`src/rtl/cp0_unit_if.sv`:
```
// Bus between the M stage and coprocessor 0: mfc0/mtc0 access, exception
// information carried down the pipeline, interrupt lines and the flush request.
// The pipeline drives everything except DOut, EPCOut and Req. There is no
// valid/ready handshake: WE qualifies a write in the cycle it is high, and Req
// is a combinational, single-cycle flush strobe. A request is taken on the
// edge that ends the cycle in which Req was observed high.
interface cp0_unit_if;
    logic [4:0]  A1;
    logic [4:0]  A2;
    logic [31:0] DIn;
    logic        WE;
    logic [31:0] M_PC;
    logic [4:0]  M_EXCCode;
    logic        M_DelaySlot;
    logic        EXLClr;
    logic [5:0]  HWInt;
    logic [31:0] DOut;
    logic [31:0] EPCOut;
    logic        Req;

    modport master (
        output A1, A2, DIn, WE, M_PC, M_EXCCode, M_DelaySlot, EXLClr, HWInt,
        input  DOut, EPCOut, Req
    );

    modport slave (
        input  A1, A2, DIn, WE, M_PC, M_EXCCode, M_DelaySlot, EXLClr, HWInt,
        output DOut, EPCOut, Req
    );
endinterface

```
`src/rtl/cp0_unit.sv`:
```
// Coprocessor 0 for the 5-stage MIPS core, sitting beside the M stage.
// Holds SR, Cause, EPC and PRId, raises Req for exceptions and interrupts,
// and services mfc0/mtc0/eret.
// Optional build macro CP0_TIMER_EN adds Count (reg 9) and Compare (reg 11)
// with a sticky timer pending flag folded into interrupt line 5.
module cp0_unit #(
    parameter logic [31:0] PRID_VALUE = 32'h2021_0007
) (
    input  logic      clk,
    input  logic      reset,
    cp0_unit_if.slave bus
);
    // SR fields
    logic [5:0]  im;
    logic        exl;
    logic        ie;
    // Cause fields
    logic        bd;
    logic [5:0]  ip;
    logic [4:0]  exc_code;
    // EPC
    logic [31:0] epc;

    logic [5:0]  hw_int_eff;
    logic        int_req;
    logic        exc_req;
    logic        req;
    logic        wr_sr;
    logic        wr_epc;

`ifdef CP0_TIMER_EN
    logic [31:0] count;
    logic [31:0] compare;
    logic        timer_pend;
    logic        wr_count;
    logic        wr_compare;

    // Timer pending drives interrupt line 5 alongside the external line.
    always_comb begin
        hw_int_eff    = bus.HWInt;
        hw_int_eff[5] = bus.HWInt[5] | timer_pend;
    end
`else
    assign hw_int_eff = bus.HWInt;
`endif

    // Request logic: live interrupt lines, blocked entirely while EXL is set.
    assign int_req = (|(hw_int_eff & im)) & ie & ~exl;
    assign exc_req = (bus.M_EXCCode != 5'd0) & ~exl;
    assign req     = int_req | exc_req;
    assign bus.Req = req;
    assign bus.EPCOut = epc;

    // mtc0 is suppressed whenever a request is being taken this cycle.
    assign wr_sr  = bus.WE & ~req & (bus.A2 == 5'd12);
    assign wr_epc = bus.WE & ~req & (bus.A2 == 5'd14);

    // SR, Cause and EPC update: exception entry wins over mtc0, eret clears EXL.
    always_ff @(posedge clk) begin
        if (reset) begin
            im       <= '0;
            exl      <= 1'b0;
            ie       <= 1'b0;
            bd       <= 1'b0;
            ip       <= '0;
            exc_code <= '0;
            epc      <= '0;
        end else begin
            ip <= hw_int_eff;
            if (req) begin
                exl      <= 1'b1;
                bd       <= bus.M_DelaySlot;
                exc_code <= int_req ? 5'd0 : bus.M_EXCCode;
                epc      <= bus.M_DelaySlot ? (bus.M_PC - 32'd4) : bus.M_PC;
            end else begin
                if (wr_sr) begin
                    im  <= bus.DIn[15:10];
                    exl <= bus.DIn[1];
                    ie  <= bus.DIn[0];
                end
                if (bus.EXLClr) begin
                    exl <= 1'b0;
                end
                if (wr_epc) begin
                    epc <= bus.DIn;
                end
            end
        end
    end

`ifdef CP0_TIMER_EN
    assign wr_count   = bus.WE & ~req & (bus.A2 == 5'd9);
    assign wr_compare = bus.WE & ~req & (bus.A2 == 5'd11);

    // Free-running counter, compare register and sticky match flag.
    always_ff @(posedge clk) begin
        if (reset) begin
            count      <= '0;
            compare    <= '0;
            timer_pend <= 1'b0;
        end else begin
            count <= wr_count ? bus.DIn : (count + 32'd1);
            if (wr_compare) begin
                compare    <= bus.DIn;
                timer_pend <= 1'b0;
            end else if ((count == compare) && (compare != 32'd0)) begin
                timer_pend <= 1'b1;
            end
        end
    end
`endif

    // mfc0 read mux; no bypass of a same-cycle mtc0.
    always_comb begin
        bus.DOut = 32'h0;
        case (bus.A1)
            5'd12: bus.DOut = {16'h0, im, 8'h0, exl, ie};
            5'd13: bus.DOut = {bd, 15'h0, ip, 3'h0, exc_code, 2'h0};
            5'd14: bus.DOut = epc;
            5'd15: bus.DOut = PRID_VALUE;
`ifdef CP0_TIMER_EN
            5'd9:  bus.DOut = count;
            5'd11: bus.DOut = compare;
`endif
            default: bus.DOut = 32'h0;
        endcase
    end
endmodule

```
`src/flat_wrapper.sv`:
```
// flat-port wrapper written by rule: the top's interface ports become plain ports
module cp0_unit_flat 
#(
    parameter logic [31:0] PRID_VALUE = 32'h2021_0007
)
  (clk, reset, bus_A1, bus_A2, bus_DIn, bus_WE, bus_M_PC, bus_M_EXCCode, bus_M_DelaySlot, bus_EXLClr, bus_HWInt, bus_DOut, bus_EPCOut, bus_Req);
  cp0_unit_if bus_i ();
  input  logic clk;
  input  logic reset;
  input wire logic [$bits(bus_i.A1)-1:0] bus_A1;
  input wire logic [$bits(bus_i.A2)-1:0] bus_A2;
  input wire logic [$bits(bus_i.DIn)-1:0] bus_DIn;
  input wire logic [$bits(bus_i.WE)-1:0] bus_WE;
  input wire logic [$bits(bus_i.M_PC)-1:0] bus_M_PC;
  input wire logic [$bits(bus_i.M_EXCCode)-1:0] bus_M_EXCCode;
  input wire logic [$bits(bus_i.M_DelaySlot)-1:0] bus_M_DelaySlot;
  input wire logic [$bits(bus_i.EXLClr)-1:0] bus_EXLClr;
  input wire logic [$bits(bus_i.HWInt)-1:0] bus_HWInt;
  output wire logic [$bits(bus_i.DOut)-1:0] bus_DOut;
  output wire logic [$bits(bus_i.EPCOut)-1:0] bus_EPCOut;
  output wire logic [$bits(bus_i.Req)-1:0] bus_Req;
  assign bus_i.A1 = bus_A1;
  assign bus_i.A2 = bus_A2;
  assign bus_i.DIn = bus_DIn;
  assign bus_i.WE = bus_WE;
  assign bus_i.M_PC = bus_M_PC;
  assign bus_i.M_EXCCode = bus_M_EXCCode;
  assign bus_i.M_DelaySlot = bus_M_DelaySlot;
  assign bus_i.EXLClr = bus_EXLClr;
  assign bus_i.HWInt = bus_HWInt;
  assign bus_DOut = bus_i.DOut;
  assign bus_EPCOut = bus_i.EPCOut;
  assign bus_Req = bus_i.Req;
  cp0_unit #(.PRID_VALUE(PRID_VALUE)) u_core (.clk(clk), .reset(reset), .bus(bus_i));
endmodule
```
`config.mk`:
```
export PLATFORM = ihp-sg13g2
export DESIGN_NAME = cp0_unit_flat
export DESIGN_NICKNAME = d
export VERILOG_FILES = /design/src/rtl/cp0_unit_if.sv /design/src/rtl/cp0_unit.sv /design/src/flat_wrapper.sv
export SDC_FILE = /design/constraint.sdc
export NUM_CORES = 1
export LEC_CHECK = 0
export BUFFER_PORTS_ARGS = -buffer_cell sg13g2_buf_4
export CELL_PAD_IN_SITES_DETAIL_PLACEMENT = 1
export CELL_PAD_IN_SITES_GLOBAL_PLACEMENT = 2
export CORE_UTILIZATION = 30
export DETAILED_ROUTE_END_ITERATION = 6
export GPL_ROUTABILITY_DRIVEN = 0
export HOLD_SLACK_MARGIN = 0.05
export PLACE_DENSITY = 0.81
export SYNTH_ARGS = -nofsm -noshare
export SYNTH_HDL_FRONTEND = slang
export SYNTH_SLANG_ARGS = --single-unit
```
`constraint.sdc`:
```
create_clock -name clk -period 1.4 [get_ports clk]
set_input_delay 0.21 -clock clk [delete_from_list [all_inputs] [get_ports clk]]
set_output_delay 0.21 -clock clk [all_outputs]
set_load 0.02 [all_outputs]
```
==> summary.md, run 1 <==
| Metric | Value |
|---|---|
| Max-slew violations | 0 |
| Gate count after technology mapping | 427 |
| Leak Pwr | 0.716 uW |
| Global-route wire length before repair | 29200 um |
| Library cells used by synthesis | 34 |
| CTS sink count | 52 |
| Worst path required time | 1.45 ns |
| Portion of total power attributed to the clock network | 23.4% |
| Count of hold buffers inserted by post-cts repair | 0 |
| Combinational power share | 18.0% |
| Number of design rule violations left after detail routing | 0 |
| Timing-limited maximum frequency | 789 MHz |
| Cell Area, Synth | 6340 um^2 |
| Routed Antenna Nets | 0 |
| H-tree levels | 3 |
| Cell at the slowest stage of the critical path | sg13g2_dfrbpq_1 |
| Net count reported at finish | 755 |
| Cell family with the largest share of critical-path delay | buffers and inverters |
| Sort of element at the end of the critical path | flop |
| Final number of setup-violating endpoints | 0 |
| Global route total overflow | 0 |
| Initial Utilization | 30.5% |
| Final standard cell utilization of the core | 45.1% |
| Core box area | 20800 um^2 |
| Clock slew seen by the registers of the worst setup and hold paths | 0.03 ns |
| Placed instance area | 9120 um^2 |
| TritonCTS clock tree | done |
| Total vias in the final route | 3614 |
| Number of warnings reported in the yosys synthesis log | 1 |
| Maximum number of pins on one net before global-route repair | 9 |
| Worst vdd rail ir drop | 4.03 mV |
| Run status | complete, no violations |
| Switching power total | 761 uW |
| Post-detail-place hpwl | 16400 um |
| Hold Violations, Final | 0 |
| Area growth syn-to-layout | 47.9% |
| Power per standard cell area | 397 nW/um^2 |
| Largest fanout on the critical path | 8 |
| Internal portion of total power | 2960 uW |
| Area of the multi-input gates | 3420 um^2 |
| Total length of routed wires | 19100 um |
| Root buffer cell | sg13g2_buf_8 |
| WP data arrival | 1.32 ns |
| Fraction of power consumed by sequential logic | 58.6% |
| CP peak stage delay | 0.20 ns |
| Worst min-delay path class | input port to flop |
| Tapcell Cnt | 0 |
| IO Port Bufs | 154 |
| Fraction of layout instances using a drive strength above 1 | 28.3% |
| Worst Tran Pin Value | 0.340 ns |
| Clock period minus worst slack | 1.27 ns |
| Via count of the first global-routing pass | 4058 |
| Startpoint kind of the worst setup timing path | flop |
| Category of the critical setup timing path | flop to flop |
| Setup TNS | 0 ns |
| Average size of a mapped cell | 14.9 um^2 |
| Width of the die | 180 um |
| Clock latency at the later pin of the worst-skew pair | 0.18 ns |
| Die boundary height | 180 um |
| Number of placed I/O pins | 155 |
| Vias per cell | 5.42 |
| Final standard cell area without fillers | 9380 um^2 |
| Number of max-cap violations | 0 |
| Max-fanout violation count | 0 |
| Seq cells post-synth | 52 |
| Number of clock buffers inserted by TritonCTS | 9 |
| Slew Limit Headroom | 86.4% |
| Footprint of the flip-flops and latches | 2550 um^2 |
| Total routing usage reported by global routing | 7.91% |
| Period utilization | 90.6% |
| Flop-to-flop setup slack | 0.13 ns |
| Antenna Cells | 0 |
| Count of buffering cells on the critical path with inverters included | 3 |
| Initial antenna violation count | 0 |
| Sw frac | 20.4% |
| Critical Path, Cell by Cell | a22oi_1 -> nand3_1 -> buf_1 -> a221oi_1 -> buf_2 -> buf_8 -> nand2_1 -> a21oi_1 |
| Floorplan row count | 38 |
| Iteration count of the initial detailed-routing pass | 4 |
| Post-detailed-route wirelength per cell | 28.6 um |
| Sequential cell area fraction in the yosys report | 40.2% |
| Number of filler cells placed in the layout | 1496 |
| Area of the die | 32600 um^2 |
| Final setup skew | 0.00351 ns |
| Drt initial violations | 138 |
| Number of buffers between clock root and the deepest sink | 2 |
worst paths after layout:
| path | startpoint | to | cells after the start |
|---|---|---|---|
| max | u_core.im[1] | u_core.im[3] | 8 |
| min reg2reg | u_core.exc_code[3] | u_core.exc_code[3] | 2 |
| max reg2reg | u_core.im[1] | u_core.im[3] | 8 |
| min | reset | u_core.bus.EPCOut[8] | 2 |
worst register-to-register path: cells and delay by family (launching register included):
family / cells / stage delay [ns]
and+or+nand+nor: 2 / 0.24
AOI/OAI and AO/OA: 3 / 0.34
buffers and inverters: 3 / 0.37
DFF: 1 / 0.20
flip-flops by register name, summed over array words and instances (netlist names):
register / cells
u_core.bus.EPCOut: 32
u_core.bd: 1
u_core.exc_code: 5
u_core.ip: 6
u_core.ie: 1
u_core.im: 6
u_core.exl: 1
synthesized netlist by cell type (all sizes together):
cell type  number  area (um^2)
tiehi           1         7.26
nor4           10          131
nor2           55          399
nand3           9         81.6
dfrbpq         52         2550
xnor2           7          102
buf            30          288
a22oi          16          174
nand2b         12          109
a21o            1         12.7
o21ai          21          191
nor3           33          307
nand4           7         76.2
or2             4         36.3
mux2           39          708
a221oi          4         58.1
or4             3         45.4
or3             2         27.2
xor2            3         43.5
inv            16         88.9
and3            6         76.2
nand2          21          152
nor2b           9         81.6
nand3b          1         12.7
and2           24          218
a21oi          41          372
metal layers:
metal   routed length [um]  global-route usage, %  up-vias
Metal5                   0                      0        -
Metal2               10500                   19.8     1637
Metal3                8450                   12.6       12
Metal1                   -                      -     1965
Metal4                  97                      0        0
final cells by class:
type,instances,area share (%)
Multi-Input combinational cell,328,36.4
Timing Repair Buffer,206,29.0
Sequential cell,52,27.1
Tie cell,52,4.02
Clock buffer,9,2.26
Inverter,16,0.947
Clock inverter,4,0.232
power by group through the flow:
| stage | Sequential, uW | Clock (uW) | Combinational (uW) |
|---|---|---|---|
| floorplan | 2230 | 0 | 267 |
| global placement | 2200 | 0 | 663 |
| detailed placement | 2200 | 0 | 672 |
| CTS | 2190 | 893 | 675 |
| global route | 2190 | 950 | 734 |
| finish | 2180 | 872 | 669 |
through the flow:
stage	hold WS (ns)	instances	worst slack [ns]	power [uW]
after floorplan	0.274	478	0.198	2490
after global placement	0.285	651	0.0574	2870
after detailed placement	0.294	651	0.0372	2880
after CTS	0.172	664	0.106	3750
after global routing	0.165	667	-0.00374	3880
final	0.181	667	0.132	3730
cells by family after synthesis:
logic type | count (synthesis) | share of synthesized area [%]
compound gates | 83 | 12.7
xor+xnor | 10 | 2.29
buf+inv | 46 | 5.95
flops | 52 | 40.2
mux | 39 | 11.2
other cells | 1 | 0.114
simple gates | 196 | 27.6
timing repair:
action / 4_1_cts / 5_1_grt
resized for setup: 0 / 2
setup buffers: 0 / 3
endpoints found under the setup margin: 0 / 3
layout by cell type, fill, tap and decap left out, types with 21 or more instances in the layout:
master / count
sg13g2_a21oi_1: 40
sg13g2_and2_1: 24
sg13g2_buf_1: 33
sg13g2_buf_4: 159
sg13g2_dfrbpq_1: 52
sg13g2_mux2_1: 39
sg13g2_nand2_1: 21
sg13g2_nor2_1: 55
sg13g2_nor3_1: 32
sg13g2_o21ai_1: 21
sg13g2_tiehi: 52
Power figures use the tool's default switching activity.
==> inputs of run 2 (changes only) <==
- CORE_ASPECT_RATIO: unset -> 1.4
- CTS_CLUSTER_SIZE: unset -> 8
==> run 2 against run 1 <==
Effect of this change:
- clock power grew 0.5%
- cell count fell by 0.15%
- die area grew 0.44%
- fmax down 3.0%
- worst hold slack better by 0.0032 ns
- via count increased by 0.47%
- core utilization barely moved
- final area hardly changed
- sequential share of layout area about the same
==> summary.md, run 2 (synthesis gave the netlist of run 1 again) <==
| Metric | Value |
|---|---|
| Initial antenna violation count | 0 |
| Hold Violations, Final | 0 |
| Fin worst setup slack | 0.0923 ns |
| Count of hold buffers inserted by post-cts repair | 0 |
| Post-detailed-route wirelength per cell | 28.8 um |
| Number of clock buffers inserted by TritonCTS | 9 |
| Initial Utilization | 30.5% |
| Drt initial violations | 112 |
| Worst path required time | 1.19 ns |
| Leak Pwr | 0.714 uW |
| Post-CTS sizing | 0 |
| Net count reported at finish | 754 |
| Clock period minus worst slack | 1.31 ns |
| Number of design rule violations left after detail routing | 0 |
| Root buffer cell | sg13g2_buf_8 |
| Number of max-cap violations | 0 |
| Flop-to-flop setup slack | 0.11 ns |
| Max-slew violations | 0 |
| Fraction of layout instances using a drive strength above 1 | 28.4% |
| Period utilization | 93.4% |
| Iteration count of the initial detailed-routing pass | 4 |
| Global route total overflow | 0 |
| WP data arrival | 1.10 ns |
| Total length of routed wires | 19200 um |
| Count of buffering cells on the critical path with inverters included | 3 |
| Cell at the slowest stage of the critical path | sg13g2_dfrbpq_1 |
| Slew Limit Headroom | 89.2% |
| Number of placed I/O pins | 155 |
| Width of the die | 158 um |
| Total vias in the final route | 3631 |
| Flip-flop count of the largest register, all copies and words added | 32 |
| Clock latency at the later pin of the worst-skew pair | 0.18 ns |
| Global-route wire length before repair | 28600 um |
| Run status | complete, no violations |
| Core box area | 20800 um^2 |
| Maximum number of pins on one net before global-route repair | 9 |
| Non-filler instance count after layout | 666 |
| IO Port Bufs | 154 |
| Overall Power | 3720 uW |
| Power per standard cell area | 397 nW/um^2 |
| Final number of setup-violating endpoints | 0 |
| Leading cell types in the layout, fill and taps excluded | 156 x sg13g2_buf_4, 55 x sg13g2_nor2_1, 52 x sg13g2_dfrbpq_1, 52 x sg13g2_tiehi, 40 x sg13g2_a21oi_1 |
| Tapcell Cnt | 0 |
| Final standard cell utilization of the core | 45.0% |
| CP peak stage delay | 0.20 ns |
| Critical Path, Cell by Cell | a22oi_1 -> nand3_1 -> a21oi_2 -> inv_2 -> buf_8 -> buf_4 |
| Total routing usage reported by global routing | 7.91% |
| Startpoint kind of the worst setup timing path | flop |
| Final setup skew | 0.00578 ns |
| Placement-stage worst setup slack | -0.0309 ns |
| Cell family with the largest share of critical-path delay | buffers and inverters |
| Floorplan row count | 45 |
| Number of filler cells placed in the layout | 1510 |
| Number of buffers between clock root and the deepest sink | 2 |
| Sort of element at the end of the critical path | output port |
| CTS sink count | 52 |
| Commonest non-fill, non-tap cell in the layout | sg13g2_buf_4 |
| Category of the critical setup timing path | flop to output port |
| Post CTS Setup Buffer Count | 0 |
| Clock slew seen by the registers of the worst setup and hold paths | 0.03 ns |
| Post-placement cell count | 653 |
| Die boundary height | 207 um |
| Worst min-delay path class | input port to flop |
| Area of the die | 32700 um^2 |
| Largest fanout on the critical path | 7 |
| Antenna Cells | 0 |
| Worst Hold Margin | 0.184 ns |
| Worst Tran Pin Value | 0.272 ns |
| Max-fanout violation count | 0 |
| Area growth syn-to-layout | 47.8% |
| Worst vdd rail ir drop | 6.68 mV |
| Vias per cell | 5.45 |
| H-tree levels | 3 |
| Via count of the first global-routing pass | 3981 |
| TritonCTS clock tree | done |
| Routed Antenna Nets | 0 |
| Post-detail-place hpwl | 16600 um |
| Timing-limited maximum frequency | 765 MHz |
-- run 2: layout make-up --
cell class | count | area, um^2 | share of cell area [%]
tie cells | 52 | 377 | 4.03
clock buffers | 9 | 212 | 2.26
multi-input cells | 328 | 3420 | 36.5
clock inverters | 4 | 21.8 | 0.232
inverters | 16 | 88.9 | 0.948
repair buffers | 205 | 2710 | 28.9
flip-flops and latches | 52 | 2550 | 27.2
-- run 2: final timing paths --
check                        to                from  cells past startpoint
max                     bus_Req        u_core.im[1]                      6
min                u_core.ip[2]        bus_HWInt[2]                      2
max reg2reg        u_core.im[2]        u_core.im[1]                      8
min reg2reg  u_core.exc_code[4]  u_core.exc_code[4]                      2
-- run 2: power breakdown --
| group | total, uW | switching [uW] | internal [uW] |
|---|---|---|---|
| registers | 2180 | 54.8 | 2130 |
| logic | 660 | 310 | 350 |
| clock network | 876 | 393 | 482 |
| total | 3720 | 757 | 2960 |
-- run 2: metrics by stage --
step | cell area [um^2] | TNS, ns
global placement | 9130 | -0.0120
floorplan | 6720 | 0
finish | 9380 | 0
global route | 9380 | -0.0228
detailed placement | 9130 | -0.105
CTS | 9360 | 0
-- run 2: worst reg2reg max path, delay by kind of cell (launching register included) --
kind            cells  stage delay [ns]
buf+inv             3             0.40
simple gates        2             0.26
flops               1             0.20
compound gates      3             0.32
-- run 2: layer usage --
metal / up-vias / share of wire [%] / routed length, um / GRT usage (%)
Metal3: 35 / 41 / 7820 / 11.5
Metal4: 0 / 0.99 / 190 / 0
Metal5: - / 0 / 0 / 0
Metal1: 1960 / - / - / -
Metal2: 1636 / 58 / 11200 / 21.1
==> inputs of run 3 (changes only) <==
- CORE_UTILIZATION: 30 -> 28
- PLACE_DENSITY: 0.81 -> 0.79
- clock period: 1.4 -> 1.1 ns (I/O delays scaled with it)
==> run 3 against run 2 <==
Effect of this change:
- the run now ends with negative setup slack unresolved
- critical path depth is 3 higher
- combinational power is 53% higher
- wire length increased by 11%
- count of clock-buffer cells in the layout is the same
- sequential share of layout area decreased by 3.3 points
- setup slack got worse by 0.23 ns
- critical path type is now flop to flop
- critical endpoint is now u_core.im[2]
==> summary.md, run 3 (synthesis gave the netlist of run 1 again) <==
| Metric | Value |
|---|---|
| Antenna Cells | 0 |
| Worst Hold Margin | 0.143 ns |
| Worst vdd rail ir drop | 9.42 mV |
| Fraction of layout instances using a drive strength above 1 | 32.7% |
| IO Port Bufs | 154 |
| Overall Power | 4910 uW |
| Leading cell types in the layout, fill and taps excluded | 146 x sg13g2_buf_4, 83 x sg13g2_buf_1, 52 x sg13g2_dfrbpq_1, 52 x sg13g2_tiehi |
| Number of buffers between clock root and the deepest sink | 2 |
| Area growth syn-to-layout | 67.9% |
| Setup TNS | -2.81 ns |
| Global route total overflow | 0 |
| Violated checks | negative setup slack |
| Area of the die | 34600 um^2 |
| TritonCTS clock tree | done |
| Total vias in the final route | 3951 |
| Number of max-cap violations | 0 |
| Total routing usage reported by global routing | 8.23% |
| Period utilization | 113% |
| Die boundary height | 213 um |
| Routed Antenna Nets | 0 |
| Width of the die | 162 um |
| Timing-limited maximum frequency | 807 MHz |
| Number of filler cells placed in the layout | 1565 |
| Flip-flop count of the largest register, all copies and words added | 32 |
| Initial antenna violation count | 0 |
| Root buffer cell | sg13g2_buf_8 |
| Floorplan row count | 46 |
| Number of clock buffers inserted by TritonCTS | 9 |
| Global-route wire length before repair | 31300 um |
| Final setup skew | 0.00356 ns |
| Initial Utilization | 28.8% |
| Final number of setup-violating endpoints | 43 |
| Number of design rule violations left after detail routing | 0 |
| Net count reported at finish | 829 |
| Post-detailed-route wirelength per cell | 28.8 um |
| Slew Limit Headroom | 89.4% |
| Iteration count of the initial detailed-routing pass | 4 |
| Hold Violations, Final | 0 |
| Crit. path cell count | 9 |
| Worst path required time | 1.15 ns |
| Area of the multi-input gates | 3530 um^2 |
| Fin worst setup slack | -0.139 ns |
| Vias per cell | 5.33 |
| Max-slew violations | 0 |
| Maximum number of pins on one net before global-route repair | 9 |
| Via count of the first global-routing pass | 4239 |
| Flop-to-flop setup slack | -0.14 ns |
| Run status | finished with violations |
| Core box area | 22000 um^2 |
| Total length of routed wires | 21400 um |
| Drt initial violations | 162 |
| Cell at the slowest stage of the critical path | sg13g2_dfrbpq_1 |
| Number of placed I/O pins | 155 |
| CP peak stage delay | 0.18 ns |
| Cell with the most instances on the worst path | sg13g2_buf_8 |
| Critical path origin | u_core.im[1] |
| Category of the critical setup timing path | flop to flop |
| Sort of element at the end of the critical path | flop |
| H-tree levels | 3 |
| R2R Path Start | u_core.im[1] |
| Post-detail-place hpwl | 18100 um |
| Cell family with the largest share of critical-path delay | buffers and inverters |
| Leak Pwr | 0.731 uW |
| Count of buffering cells on the critical path with inverters included | 4 |
| Startpoint kind of the worst setup timing path | flop |
| Tapcell Cnt | 0 |
| Commonest non-fill, non-tap cell in the layout | sg13g2_buf_4 |
| Count of hold buffers inserted by post-cts repair | 0 |
| Worst Tran Pin Value | 0.267 ns |
| Max-fanout violation count | 0 |
| Depth of the worst register-to-register path | 9 |
| Clock latency at the later pin of the worst-skew pair | 0.18 ns |
| Non-filler instance count after layout | 741 |
| Post-placement cell count | 720 |
| Footprint of the flip-flops and latches | 2550 um^2 |
| CTS sink count | 52 |
| Largest fanout on the critical path | 8 |
| Power per standard cell area | 461 nW/um^2 |
| Worst min-delay path class | input port to flop |
| Destination of the worst register-to-register timing path | u_core.im[2] |
| WP data arrival | 1.29 ns |
| Critical Path, Cell by Cell | a22oi_1 -> nand3_1 -> buf_4 -> buf_8 -> a221oi_1 -> buf_2 -> buf_8 -> nand2b_1 -> a21oi_1 |
| Unrepaired setup endpoints after global routing | yes |
| Clock slew seen by the registers of the worst setup and hold paths | 0.03 ns |
| Last element of the critical path | u_core.im[2] |
| Clock period minus worst slack | 1.24 ns |
-- run 3: cell types whose count changed in the layout (fill, tap and decap cells not counted), sizes merged --
| cell | delta |
|---|---|
| buf | +75 |
-- run 3: final cells by class --
cell class	count	area share, %
timing repair buffer	280	36.4
multi-input combinational	328	33.2
sequential	52	23.9
tie	52	3.54
clock buffer	9	1.99
inverter	16	0.834
clock inverter	4	0.204
-- run 3: worst min path at each step --
stage / end / from / slack [ns] / depth (start not counted)
CTS: u_core.ip[1] / bus_HWInt[1] / 0.13 / 2
floorplan: u_core.ip[0] / bus_HWInt[0] / 0.26 / 1
global route: u_core.ip[5] / bus_HWInt[5] / 0.12 / 2
finish: u_core.ip[5] / bus_HWInt[5] / 0.14 / 2
detailed placement: u_core.exc_code[2] / u_core.exc_code[2] / 0.29 / 2
global placement: u_core.exc_code[4] / u_core.exc_code[4] / 0.29 / 2
-- run 3: report_power, final --
| group | internal (uW) | switching, uW |
|---|---|---|
| Sequential | 2710 | 71.6 |
| Combinational | 561 | 448 |
| Clock | 614 | 504 |
| Total | 3880 | 1020 |
-- run 3: timing repair --
item	CTS	global route
endpoints found under the setup margin	68	75
endpoints found under the hold margin	0	0
setup buffers	17	4
pin swaps	11	20
gates resized for setup	39	39
-- run 3: metrics by stage --
stage          utilization [%]  setup WS [ns]  instance area (um^2)
2_1_floorplan                -        -0.0471                  6720
3_3_place_gp              44.4         -0.207                  9790
3_5_place_dp              44.4         -0.233                  9790
4_1_cts                   47.3         -0.140                 10400
5_1_grt                   48.4         -0.265                 10700
6_report                  48.4         -0.139                 10700
-- run 3: worst reg2reg max path, stage delays in order, from the launching register on --
cell             delay, ns
sg13g2_dfrbpq_1       0.18
sg13g2_a22oi_1        0.11
sg13g2_nand3_1        0.10
sg13g2_buf_4          0.10
sg13g2_buf_8          0.07
sg13g2_a221oi_1       0.15
sg13g2_buf_2          0.16
sg13g2_buf_8          0.10
sg13g2_nand2b_1       0.08
sg13g2_a21oi_1        0.06
-- run 3: layer usage --
| metal | GRT usage [%] | up-vias | wire [um] |
|---|---|---|---|
| Metal2 | 21.5 | 1794 | 12300 |
| Metal1 | - | 2126 | - |
| Metal5 | 0 | - | 0 |
| Metal4 | 0.0130 | 0 | 111 |
| Metal3 | 12.4 | 31 | 8920 |
